## src/rtl/inst_fetch_queue_if.sv

```systemverilog
// Fetch-queue bundle: redirect from decode, instruction-memory request/response, decode-side head entry.
// Handshake: a transfer happens on a rising clk edge with valid && ready both 1; until then the sender
// holds valid and payload stable (a redirect may move mem_req_addr). mem_rsp_valid has no ready: always taken.
interface inst_fetch_queue_if #(parameter int PC_W = 8);
  logic            redirect;
  logic [PC_W-1:0] redirect_pc;
  logic            mem_req_valid;
  logic [PC_W-1:0] mem_req_addr;
  logic            mem_req_ready;
  logic            mem_rsp_valid;
  logic [31:0]     mem_rsp_data;
  logic            dec_valid;
  logic [31:0]     dec_inst;
  logic [PC_W-1:0] dec_pc;
  logic            dec_ready;

  modport master (
    input  redirect, redirect_pc, mem_req_ready, mem_rsp_valid, mem_rsp_data, dec_ready,
    output mem_req_valid, mem_req_addr, dec_valid, dec_inst, dec_pc
  );

  modport slave (
    output redirect, redirect_pc, mem_req_ready, mem_rsp_valid, mem_rsp_data, dec_ready,
    input  mem_req_valid, mem_req_addr, dec_valid, dec_inst, dec_pc
  );
endinterface

```

## src/rtl/inst_fetch_queue.sv

```systemverilog
// Instruction fetch queue: credit-limited fetch requests, in-order responses into a FIFO, redirect flush/drain.
// Optional macro IFQ_BYPASS_EN forwards a response straight to decode when the FIFO is empty.
module inst_fetch_queue #(
  parameter int DEPTH = 4,
  parameter int PC_W  = 8
) (
  input  logic                     clk,
  input  logic                     rst,
  inst_fetch_queue_if.master       bus,
  output logic                     dbg_state,
  output logic [$clog2(DEPTH):0]   dbg_count,
  output logic [$clog2(DEPTH):0]   dbg_outstanding,
  output logic [$clog2(DEPTH):0]   dbg_discard
);
  localparam int AW = $clog2(DEPTH);
  localparam int CW = AW + 1;
  localparam logic [CW:0]     DEPTH_C = (CW+1)'(DEPTH);
  localparam logic [PC_W-1:0] PC_STEP = PC_W'(4);

  typedef enum logic {ST_FETCH = 1'b0, ST_DRAIN = 1'b1} state_t;
  state_t state, state_nxt;

  logic [31:0]     inst_mem [DEPTH];
  logic [PC_W-1:0] pc_mem   [DEPTH];
  logic [AW-1:0]   wr_ptr, rd_ptr;
  logic [CW-1:0]   count, outstanding, discard_cnt, out_nxt;
  logic [PC_W-1:0] fetch_pc, rsp_pc;
  logic [CW:0]     occupancy;
  logic            fifo_nonempty, req_fire, rsp_accept, rsp_drop;
  logic            byp_active, byp_take, push, pop;

  assign occupancy     = {1'b0, count} + {1'b0, outstanding};
  assign fifo_nonempty = (count != '0);
  assign req_fire      = bus.mem_req_valid & bus.mem_req_ready;
  // Outstanding after this cycle's request and response; also the drain length on a redirect.
  assign out_nxt       = outstanding + CW'(req_fire) - CW'(bus.mem_rsp_valid);

`ifdef IFQ_BYPASS_EN
  assign byp_active = ~rst & rsp_accept & ~fifo_nonempty;
`else
  assign byp_active = 1'b0;
`endif
  assign byp_take = byp_active & bus.dec_ready;
  assign push     = rsp_accept & ~byp_take;
  assign pop      = fifo_nonempty & bus.dec_ready;

  always_ff @(posedge clk or posedge rst) begin
    if (rst) state <= ST_FETCH;
    else     state <= state_nxt;
  end

  always_comb begin
    state_nxt = state;
    if (bus.redirect)
      state_nxt = (out_nxt != '0) ? ST_DRAIN : ST_FETCH;
    else if (state == ST_DRAIN && bus.mem_rsp_valid && discard_cnt == CW'(1))
      state_nxt = ST_FETCH;
  end

  always_comb begin
    bus.mem_req_valid = 1'b0;
    rsp_accept        = 1'b0;
    rsp_drop          = 1'b0;
    case (state)
      ST_FETCH: begin
        bus.mem_req_valid = ~rst & (occupancy < DEPTH_C);
        rsp_accept        = bus.mem_rsp_valid & ~bus.redirect;
      end
      ST_DRAIN: rsp_drop = bus.mem_rsp_valid;
      default: ;
    endcase
  end

  always_ff @(posedge clk or posedge rst) begin
    if (rst) begin
      wr_ptr      <= '0;
      rd_ptr      <= '0;
      count       <= '0;
      outstanding <= '0;
      discard_cnt <= '0;
      fetch_pc    <= '0;
      rsp_pc      <= '0;
    end else begin
      outstanding <= out_nxt;
      if (bus.redirect) begin
        wr_ptr      <= '0;
        rd_ptr      <= '0;
        count       <= '0;
        discard_cnt <= out_nxt;
        fetch_pc    <= bus.redirect_pc;
        rsp_pc      <= bus.redirect_pc;
      end else begin
        if (req_fire)   fetch_pc <= fetch_pc + PC_STEP;
        if (rsp_accept) rsp_pc   <= rsp_pc + PC_STEP;
        if (push)       wr_ptr   <= wr_ptr + AW'(1);
        if (pop)        rd_ptr   <= rd_ptr + AW'(1);
        count <= count + CW'(push) - CW'(pop);
        if (rsp_drop && discard_cnt != '0) discard_cnt <= discard_cnt - CW'(1);
      end
    end
  end

  always_ff @(posedge clk) begin
    if (push) begin
      inst_mem[wr_ptr] <= bus.mem_rsp_data;
      pc_mem[wr_ptr]   <= rsp_pc;
    end
  end

  // Empty FIFO shows zeros so the decode bus is clean when nothing is valid.
  always_comb begin
    bus.dec_valid = fifo_nonempty;
    bus.dec_inst  = fifo_nonempty ? inst_mem[rd_ptr] : 32'h0;
    bus.dec_pc    = fifo_nonempty ? pc_mem[rd_ptr] : '0;
    if (byp_active) begin
      bus.dec_valid = 1'b1;
      bus.dec_inst  = bus.mem_rsp_data;
      bus.dec_pc    = rsp_pc;
    end
  end

  assign bus.mem_req_addr    = fetch_pc;
  assign dbg_state           = state;
  assign dbg_count           = count;
  assign dbg_outstanding     = outstanding;
  assign dbg_discard         = discard_cnt;
endmodule

```

## src/flat_wrapper.sv

```systemverilog
// flat-port wrapper written by rule: the top's interface ports become plain ports
module inst_fetch_queue_flat 
#(
  parameter int DEPTH = 4,
  parameter int PC_W  = 8
)
  (clk, rst, dbg_state, dbg_count, dbg_outstanding, dbg_discard, bus_redirect, bus_redirect_pc, bus_mem_req_ready, bus_mem_rsp_valid, bus_mem_rsp_data, bus_dec_ready, bus_mem_req_valid, bus_mem_req_addr, bus_dec_valid, bus_dec_inst, bus_dec_pc);
  inst_fetch_queue_if #(.PC_W(PC_W)) bus_i ();
  input  logic clk;
  input  logic rst;
  output logic dbg_state;
  output logic [$clog2(DEPTH):0] dbg_count;
  output logic [$clog2(DEPTH):0] dbg_outstanding;
  output logic [$clog2(DEPTH):0] dbg_discard;
  input wire logic [$bits(bus_i.redirect)-1:0] bus_redirect;
  input wire logic [$bits(bus_i.redirect_pc)-1:0] bus_redirect_pc;
  input wire logic [$bits(bus_i.mem_req_ready)-1:0] bus_mem_req_ready;
  input wire logic [$bits(bus_i.mem_rsp_valid)-1:0] bus_mem_rsp_valid;
  input wire logic [$bits(bus_i.mem_rsp_data)-1:0] bus_mem_rsp_data;
  input wire logic [$bits(bus_i.dec_ready)-1:0] bus_dec_ready;
  output wire logic [$bits(bus_i.mem_req_valid)-1:0] bus_mem_req_valid;
  output wire logic [$bits(bus_i.mem_req_addr)-1:0] bus_mem_req_addr;
  output wire logic [$bits(bus_i.dec_valid)-1:0] bus_dec_valid;
  output wire logic [$bits(bus_i.dec_inst)-1:0] bus_dec_inst;
  output wire logic [$bits(bus_i.dec_pc)-1:0] bus_dec_pc;
  assign bus_i.redirect = bus_redirect;
  assign bus_i.redirect_pc = bus_redirect_pc;
  assign bus_i.mem_req_ready = bus_mem_req_ready;
  assign bus_i.mem_rsp_valid = bus_mem_rsp_valid;
  assign bus_i.mem_rsp_data = bus_mem_rsp_data;
  assign bus_i.dec_ready = bus_dec_ready;
  assign bus_mem_req_valid = bus_i.mem_req_valid;
  assign bus_mem_req_addr = bus_i.mem_req_addr;
  assign bus_dec_valid = bus_i.dec_valid;
  assign bus_dec_inst = bus_i.dec_inst;
  assign bus_dec_pc = bus_i.dec_pc;
  inst_fetch_queue #(.DEPTH(DEPTH), .PC_W(PC_W)) u_core (.clk(clk), .rst(rst), .bus(bus_i), .dbg_state(dbg_state), .dbg_count(dbg_count), .dbg_outstanding(dbg_outstanding), .dbg_discard(dbg_discard));
endmodule
```

## config.mk

```make
export PLATFORM = asap7
export DESIGN_NAME = inst_fetch_queue_flat
export DESIGN_NICKNAME = d
export VERILOG_FILES = /design/src/rtl/inst_fetch_queue_if.sv /design/src/rtl/inst_fetch_queue.sv /design/src/flat_wrapper.sv
export SDC_FILE = /design/constraint.sdc
export NUM_CORES = 1
export LEC_CHECK = 0
export ABC_AREA = 1
export BUFFER_PORTS_ARGS = -buffer_cell BUFx2_ASAP7_75t_R
export CAP_MARGIN = 25
export CORE_ASPECT_RATIO = 0.75
export CORE_MARGIN = 0.75
export CORE_UTILIZATION = 43
export CORNER = BC
export DETAILED_ROUTE_END_ITERATION = 10
export GPL_TIMING_DRIVEN = 0
export SYNTH_ARGS = -nofsm -noshare
export SYNTH_HDL_FRONTEND = slang
export SYNTH_SLANG_ARGS = --single-unit
```

## constraint.sdc

```tcl
# times in ps, capacitances in fF
create_clock -name clk -period 560 [get_ports clk]
set_clock_uncertainty 15 [all_clocks]
set_input_delay 112 -clock clk [delete_from_list [all_inputs] [get_ports clk]]
set_output_delay 112 -clock clk [all_outputs]
set_load 2 [all_outputs]
```

==> results_dict.tcl, run 1 <==
set metrics [dict create \
    final_core_util_pct 49.4 \
    drtAntennaViolNets 0 \
    power_density_nw_per_um2 16000 \
    coreArea_um2 296 \
    arrival_ps 291 \
    ys_seq_area_share_pct 44.7 \
    slew_headroom_pct 38.2 \
    tightestPinTransition_ps 198 \
    drtPass1Iterations 4 \
    slowest_delay_ps 65 \
    critPathKind "input pin to output pin" \
    grt_overflow 0 \
    synth_top_area_share_pct 36.4 \
    initial_core_util_pct 43.3 \
    num_vias 9039 \
    cts.sinks 188 \
    clk_path_buf_depth 2 \
    fin_nets 1148 \
    fin_crit_sh_pct 74.6 \
    area_growth_pct 14.1 \
    drive_above_1_share_pct 35.9 \
    ys_warn_count 1 \
    endpoint_kind "output pin" \
    fin_crit_ps 418 \
    wl_per_cell_um 2.36 \
    synth.avg_cell_area_um2 0.135 \
    fin_tns_setup_ps 0 \
    insertion_delay_ps 66 \
    worstSetupStartpointType "input pin" \
    peakVddDrop_uv 4080 \
    grtUsageTotal_pct 10.1 \
    rsz0062_at_grt "false" \
    cts_hold_buffers 0 \
    crit_family "buffers and inverters" \
    drv_slew 0 \
    grt_pass1_wl_um 4390 \
    clock.fmax_mhz 2390 \
    dp.final_hpwl_um 1970 \
    root_buffer "BUFx4" \
    clk_pin_slew_ps 13 \
    async_reset_ff_share_pct 14.9 \
    max_cap_viol_count 0 \
    finalSetupViolations 0 \
    cts_tree "done" \
    ios 106 \
    vias_per_cell 7.39 \
    ys_seq_elements 188 \
    multi_input_area_um2 62.6 \
    crit_slowest_cell "INVx1" \
    n_fill_cell 1562 \
    syn_area_um2 128 \
    grt_max_degree 30 \
    dieWidth_um 21.4 \
    rows 55 \
    status "completed" \
    final_area_um2 146 \
    routed_wl_um 2890 \
    dieArea_um2 353 \
    ys_top_cells_by_area "DFFHQNx1 (36%), OA21x2 (12%), AO21x1 (12%)" \
    regArea_um2 57.3 \
    drc_errors 0 \
    antennaDiodeCount 0 \
    hold_viol 0 \
    numCtsBuffers 17 \
    cts-htree-levels 4 \
    crit_chain "BUFx2 > INVx1 > NAND2x1 > NOR3x1 > AND2x2 > BUFx2" \
    synth_top_cell_by_area "DFFHQNx1" \
    die_h_um 16.5 \
    yosysUniqueCellTypes 31 \
    placed_area_um2 140 \
    path_common_cell "BUFx2" \
    hold_path.class "register to register" \
    holdWs_ps 28.3 \
    ctsResizeCount 0 \
    worstPathRequired_ps 433 \
    cts_setup_buffers 0 \
    synth_cells 949 \
    synth-main-ff-cell "DFFHQNx1" \
    drtIter0Drc 124 \
    grt_pass1_vias 8075 \
    gp_congestion 0.553 \
    power_leakage_nw 92.0 \
    cp_max_fo 29 \
    cp.buffers_inverters 3 \
    portBuffers 105 \
]
-- flip-flops by register name, summed over array words and instances, names as in the netlist --
signal / count
u_core.bus.mem_req_addr: 7
u_core.dbg_count: 3
u_core.dbg_discard: 3
u_core.dbg_outstanding: 3
u_core.dbg_state: 1
u_core.inst_mem: 128
u_core.pc_mem: 32
u_core.rd_ptr: 2
u_core.rsp_pc: 7
u_core.wr_ptr: 2
-- worst min-delay path, delay by kind of cell (launching register included) --
| family | cells | cell delay, ps |
|---|---|---|
| flops | 1 | 37 |
| compound gates | 2 | 18 |
-- worst paths after layout --
| kind | start | endpoint | slack [ps] | depth (start not counted) |
|---|---|---|---|---|
| min in group asynchronous | rst | u_core.bus.mem_req_addr[6] | 76 | 2 |
| max | rst | bus_mem_req_valid | 142 | 6 |
| max reg2reg | u_core.dbg_state | u_core.dbg_state | 295 | 11 |
| max in group asynchronous | rst | u_core.dbg_count[1] | 415 | 2 |
| min | u_core.pc_mem[2][7] | u_core.pc_mem[2][7] | 28 | 2 |
| min reg2reg | u_core.pc_mem[2][7] | u_core.pc_mem[2][7] | 28 | 2 |
-- cells in the final DEF (no fill, tap or decap), types with 2 or more instances in the layout --
cell         count
BUFx24           3
XNOR2x2          2
NAND2x2          4
FAx1             2
NOR2x1          25
OAI21x1         17
AOI211x1         2
INVx5            3
INVx3            6
AO21x1         179
XOR2x2           8
AND2x2          10
NAND2x1        176
BUFx10          16
BUFx3           12
DFFASRHQNx1     28
AOI21x1         44
TIEHIx1         28
BUFx6f          11
DFFHQNx1       160
BUFx2          155
AND3x1           6
INVx2            3
NOR3x1           2
AND3x4           2
INVx1           39
AO221x1          3
BUFx12           2
OA21x2         157
-- logic make-up (layout without fill, tap and decap cells) --
logic type	count (synthesis)	count (layout)	synth area share [%]
compound gates	402	402	30.9
xor+xnor	10	10	1.25
fa+ha+maj	2	2	0.318
buf+inv	116	253	6.46
flops	188	188	44.7
other cells	1	28	0.0341
simple gates	230	230	16.4
-- routing by layer --
metal  routed length (um)  global-route usage [%]  up-vias
M1                      -                       -     3436
M2                   1390                    27.6     5059
M3                   1210                    17.2      448
M4                    213                    2.47       96
M5                     73                    2.65        0
M6                      0                       0        0
M7                      0                       0        -
-- power breakdown --
part,switching [mW],internal [mW],total [mW]
Clock,0.204,0.274,0.478
Sequential,0.107,0.755,0.862
Combinational,0.492,0.514,1.01
-- cell usage after synthesis (2+ instances only) --
cell / count
NOR2x1: 25
INVx1: 39
FAx1: 2
NOR3x1: 2
NAND2x2: 4
AO21x1: 179
AND2x2: 10
BUFx3: 12
BUFx6f: 11
AO221x1: 3
AND3x1: 6
BUFx2: 50
XOR2x2: 8
DFFASRHQNx1: 28
DFFHQNx1: 160
INVx2: 2
AND3x4: 2
NAND2x1: 176
OA21x2: 157
AOI211x1: 2
AOI21x1: 44
OAI21x1: 17
XNOR2x2: 2
-- cell type report --
class / count / area share (%)
buffer: 73 / 4.31
tap: 110 / 2.19
timing repair buffer: 105 / 5.23
clock inverter: 10 / 0.578
inverter: 43 / 1.36
sequential: 188 / 39.2
clock buffer: 22 / 3.52
tie: 28 / 0.837
multi-input combinational: 644 / 42.8
-- metrics by stage --
step                std cells  setup slack, ps  total power [mW]
CTS                      1223              146              2.36
detailed placement       1191              137              1.89
global route             1223              129              2.42
global placement         1191              139              1.89
floorplan                 976              183              1.66
finish                   1223              142              2.35
No activity file was read; power rests on OpenSTA's default activity.
==> inputs of run 2 (changes only) <==
PLACE_DENSITY = 0.66   (was default)
clock period = 350 ps   (was 560 ps; I/O delays follow)
==> run 2 against run 1 <==
  * Final area down 0.51%
  * Sequential share of layout area is 0.20 points higher
  * Count of clock-buffer cells in the layout is 5 higher
  * Worst setup slack got worse by 130 ps
  * Global-route usage fell by 0.59 points
  * Sequential power increased by 60%
  * Via count shrank 1.7%
  * Final cell count barely moved
  * Utilization fell by 0.25 points
  * Hold slack worse by 26 ps
  * Critical endpoint is now bus_dec_inst[21]
==> results_dict.tcl, run 2 (same netlist as run 1, synthesis figures left out) <==
set metrics [dict create \
    num_vias 8885 \
    max_cap_viol_count 0 \
    drtIter0Drc 138 \
    largest_registers "u_core.inst_mem (128), u_core.pc_mem (32)" \
    clk_path_buf_depth 2 \
    fin_nets 1148 \
    drive_above_1_share_pct 36.0 \
    clkPwrFrac_pct 18.7 \
    fin_crit_ps 334 \
    wl_per_cell_um 2.23 \
    coreArea_um2 296 \
    switchingPower_mw 1.25 \
    hold_viol 0 \
    drc_errors 0 \
    power_leakage_nw 91.1 \
    root_buffer "BUFx4" \
    slew_headroom_pct 42.2 \
    grt_max_degree 30 \
    final_cell_mix "AO21x1 (179), NAND2x1 (176), DFFHQNx1 (160)" \
    clk_pin_slew_ps 16 \
    arrival_ps 249 \
    fin_crit_sh_pct 95.3 \
    peakVddDrop_uv 6010 \
    clock.fmax_mhz 3000 \
    portBuffers 105 \
    power_density_nw_per_um2 25200 \
    drtAntennaViolNets 0 \
    grt_pass1_vias 8155 \
    worstSetupStartpointType "register" \
    placed_area_um2 140 \
    grt_overflow 0 \
    gp_congestion 0.545 \
    cp_max_fo 10 \
    cts_tree "done" \
    status "completed" \
    antennaDiodeCount 0 \
    rows 55 \
    drv_slew 0 \
    numCtsBuffers 17 \
    cts_setup_buffers 0 \
    routed_wl_um 2720 \
    grtUsageTotal_pct 9.52 \
    p_total_mw 3.67 \
    endpoint_kind "output pin" \
    final_common_cell "AO21x1" \
    tightestPinTransition_ps 185 \
    area_growth_pct 13.5 \
    cts.sinks 188 \
    drtPass1Iterations 5 \
    n_fill_cell 1597 \
    place_inst 1191 \
    die_h_um 16.5 \
    seqPwrFrac_pct 37.6 \
    critPathKind "register to output pin" \
    hold_path.class "input pin to register" \
    intPower_mw 2.42 \
    largest_reg_flops 128 \
    grt_pass1_wl_um 4220 \
    final_area_um2 146 \
    rsz0062_at_grt "false" \
    dieArea_um2 353 \
    dp.final_hpwl_um 1910 \
    cts-htree-levels 4 \
    worstPathRequired_ps 265 \
    power_frac_comb_pct 43.7 \
    finalNonFillerCells 1222 \
    switching_share_pct 34.1 \
    finalSetupViolations 0 \
    cts_hold_buffers 0 \
    vias_per_cell 7.27 \
    ios 106 \
    insertion_delay_ps 65 \
    final_core_util_pct 49.2 \
    initial_core_util_pct 43.3 \
    top_register "u_core.inst_mem" \
    dieWidth_um 21.4 \
]
[run 2: critical path, cell delays in order, from the launching register on]
cell and delay (ps):
DFFASRHQNx1 40, BUFx2 24, INVx2 20, BUFx2 29, AO21x1 20, AO21x1 19, AOI21x1 10, BUFx2 18
[run 2: power by group through the flow]
stage / sequential [mW] / clock (mW) / combinational, mW
finish: 1.38 / 0.686 / 1.61
global route: 1.39 / 0.712 / 1.69
CTS: 1.38 / 0.689 / 1.62
detailed placement: 1.41 / 0 / 1.61
global placement: 1.41 / 0 / 1.61
floorplan: 1.39 / 0 / 1.26
[run 2: cell type report]
class                      count  area, um2  share of cell area (%)
multi-input combinational    644       62.6                    43.0
sequential                   188       57.3                    39.4
timing repair buffer         105       7.65                    5.26
buffer                        73       6.30                    4.33
clock buffer                  27       4.94                    3.40
tap                          110       3.21                    2.20
inverter                      43       2.00                    1.37
tie                           28       1.22                   0.842
clock inverter                 4      0.292                   0.200
[run 2: path summary, 6_finish.rpt]
check                               startpoint                         end  slack, ps  cells after the start
max                           u_core.rd_ptr[0]            bus_dec_inst[21]         16                      7
min                         bus_redirect_pc[0]  u_core.bus.mem_req_addr[0]          2                      2
max reg2reg                   u_core.dbg_state            u_core.dbg_state         84                     11
min reg2reg                u_core.pc_mem[3][7]         u_core.pc_mem[3][7]         28                      2
max in group asynchronous                  rst            u_core.rsp_pc[1]        251                      2
min in group asynchronous                  rst   u_core.dbg_outstanding[0]         36                      2
[run 2: metal layers]
metal  track usage (%)  wire length (um)  vias up
M7                   0                 0        -
M6                   0                 0        0
M5                1.92                62        2
M4                2.28               207       87
M3                17.3              1200      437
M2                25.3              1250     4924
M1                   -                 -     3435
[run 2: what timing repair did]
item / 4_1_cts / 5_1_grt
setup endpoints to repair: 0 / 38
gates resized for setup: 0 / 1
endpoints found under the hold margin: 0 / 0
[run 2: metrics by stage]
step | hold slack, ps | setup WS [ps] | TNS (ps)
2_1_floorplan | 26.6 | 14.7 | 0
3_3_place_gp | 27.6 | -26.7 | -44.8
4_1_cts | 2.45 | 1.68 | 0
3_5_place_dp | 27.9 | -31.0 | -59.7
6_report | 2.16 | 16.5 | 0
5_1_grt | 0.792 | 5.37 | 0
==> inputs of run 3 (changes only) <==
CORE_UTILIZATION = 40   (was 43)
PLACE_DENSITY = default   (was 0.66)
==> run 3 against run 2 <==
  * Sequential cell count stayed put
  * Sequential power is essentially flat
  * Total power rose by 0.77%
  * Global-route usage is 0.22 points lower
  * Critical path depth is the same
  * Clock power up 3.5%
  * Sequential share of layout area down 0.12 points
  * Worst setup slack lost 1.0 ps
  * Non-clock buffer count rose by 2
  * Utilization shrank 3.2 points
==> results_dict.tcl, run 3 (same netlist as run 1, synthesis figures left out) <==
set metrics [dict create \
    status "completed" \
    dieArea_um2 377 \
    vias_per_cell 7.26 \
    root_buffer "BUFx4" \
    cp_max_fo 10 \
    clk_pin_slew_ps 14 \
    grt_pass1_vias 8105 \
    m4_wirelength_um 206 \
    slowest_delay_ps 39 \
    fin_nets 1150 \
    routed_wl_um 2830 \
    path_common_cell "BUFx2" \
    portBuffers 105 \
    fin_crit_sh_pct 95.6 \
    final_common_cell "AO21x1" \
    m2_usage_pct 25.6 \
    insertion_delay_ps 64 \
    crit_chain "BUFx2 > INVx2 > BUFx2 > AO21x1 > AO21x1 > AOI21x1 > BUFx2" \
    coreArea_um2 317 \
    top_register "u_core.inst_mem" \
    cts.sinks 188 \
    area_growth_pct 13.8 \
    cts-htree-levels 4 \
    m4_usage_pct 2.57 \
    grt_pass1_wl_um 4320 \
    grt_max_degree 30 \
    crit_slowest_cell "DFFASRHQNx1" \
    tightestPinTransition_ps 185 \
    largest_registers "u_core.inst_mem (128), u_core.pc_mem (32)" \
    clk_path_buf_depth 2 \
    slew_headroom_pct 42.1 \
    hold_viol 0 \
    worstPathRequired_ps 265 \
    finalNonFillerCells 1228 \
    drc_errors 0 \
    place_inst 1195 \
    drtPass1Iterations 4 \
    dp.final_hpwl_um 1970 \
    grtUsageTotal_pct 9.31 \
    power_leakage_nw 91.4 \
    final_cell_mix "AO21x1 (179), NAND2x1 (176), DFFHQNx1 (160)" \
    fin_crit_ps 335 \
    max_cap_viol_count 0 \
    initial_core_util_pct 40.4 \
    drtAntennaViolNets 0 \
    arrival_ps 250 \
    setup_ws_ps 15.5 \
    crit_family "buffers and inverters" \
    top_usage_layer "M2" \
    antennaDiodeCount 0 \
    drtIter0Drc 144 \
    wl_m3_um 1170 \
    die_h_um 17.0 \
    fin_tns_setup_ps 0 \
    power_density_nw_per_um2 25300 \
    wl_m2_um 1380 \
    critPathKind "register to output pin" \
    finalSetupViolations 0 \
    endpoint_kind "output pin" \
    clock.fmax_mhz 2990 \
    dp_slack_ps -30.0 \
    wl_per_cell_um 2.31 \
    worstSetupStartpointType "register" \
    drv_slew 0 \
    ios 106 \
    hold_path.class "input pin to register" \
    dieWidth_um 22.2 \
    final_core_util_pct 46.0 \
    drive_above_1_share_pct 36.1 \
    gp_congestion 0.534 \
    largest_reg_flops 128 \
    n_fill_cell 1702 \
    cp.buffers_inverters 4 \
    peakVddDrop_uv 5130 \
    grt_overflow 0 \
    num_vias 8919 \
    numCtsBuffers 17 \
    rsz0062_at_grt "false" \
    grtUsagem3_pct 15.8 \
    cts_tree "done" \
    rows 57 \
]
## run 3: cell types whose count changed in the layout (fill, tap and decap cells not counted), sizes merged
cell,change
INV,+4
BUF,-2
## run 3: worst reg2reg max path, stage by stage (launching register included)
cell,delay (ps)
DFFASRHQNx1,53
INVx1,24
OAI21x1,17
NAND3x2,24
NOR2x1,14
FAx1,20
XOR2x2,31
XOR2x2,26
NOR2x1,11
AOI211x1,17
OAI21x1,10
## run 3: timing repair
action                                 4_1_cts  5_1_grt
setup buffers                                0        0
resized for setup                            0        1
setup endpoints to repair                    0       38
endpoints found under the hold margin        2        0
hold buffers                                 2        0
## run 3: worst paths after layout
path                                startpoint                         end  slack, ps  depth (start not counted)
setup / recovery              u_core.rd_ptr[0]               bus_dec_pc[6]         15                          7
hold / removal              bus_redirect_pc[6]            u_core.rsp_pc[6]          5                          3
setup reg to reg           u_core.dbg_count[1]            u_core.dbg_state         83                         10
hold reg to reg            u_core.pc_mem[0][2]         u_core.pc_mem[0][2]         29                          2
max in group asynchronous                  rst            u_core.rsp_pc[3]        253                          2
min in group asynchronous                  rst  u_core.bus.mem_req_addr[7]         36                          2
## run 3: routing by layer
metal | share of wire, % | vias to the layer above
M3 | 41 | 400
M2 | 49 | 4978
M5 | 2.5 | 0
M6 | 0 | 0
M1 | - | 3439
M7 | 0 | -
M4 | 7.3 | 102
## run 3: cell type report
type,instances,area [um2],share of cell area [%]
Multi-Input combinational cell,644,62.6,42.9
Sequential cell,188,57.3,39.2
Timing Repair Buffer,107,7.80,5.34
Buffer,73,6.30,4.32
Clock buffer,23,4.74,3.25
Tap cell,114,3.32,2.28
Inverter,43,2.00,1.37
Tie cell,28,1.22,0.839
Clock inverter,8,0.671,0.459
## run 3: metrics by stage
stage | total power, mW | area (um2) | hold slack, ps
after detailed placement | 3.02 | 140 | 28.5
after floorplan | 2.65 | 129 | 26.6
after CTS | 3.72 | 146 | 3.43
final | 3.70 | 146 | 5.46
after global routing | 3.83 | 146 | 2.29
after global placement | 3.02 | 140 | 27.7
## run 3: power by group
part | total, mW | switching (mW) | internal (mW) | leakage (nW)
logic | 1.61 | 0.786 | 0.823 | 61.9
registers | 1.38 | 0.172 | 1.21 | 24.5
clock network | 0.710 | 0.317 | 0.393 | 5.01
total | 3.70 | 1.27 | 2.42 | 91.4
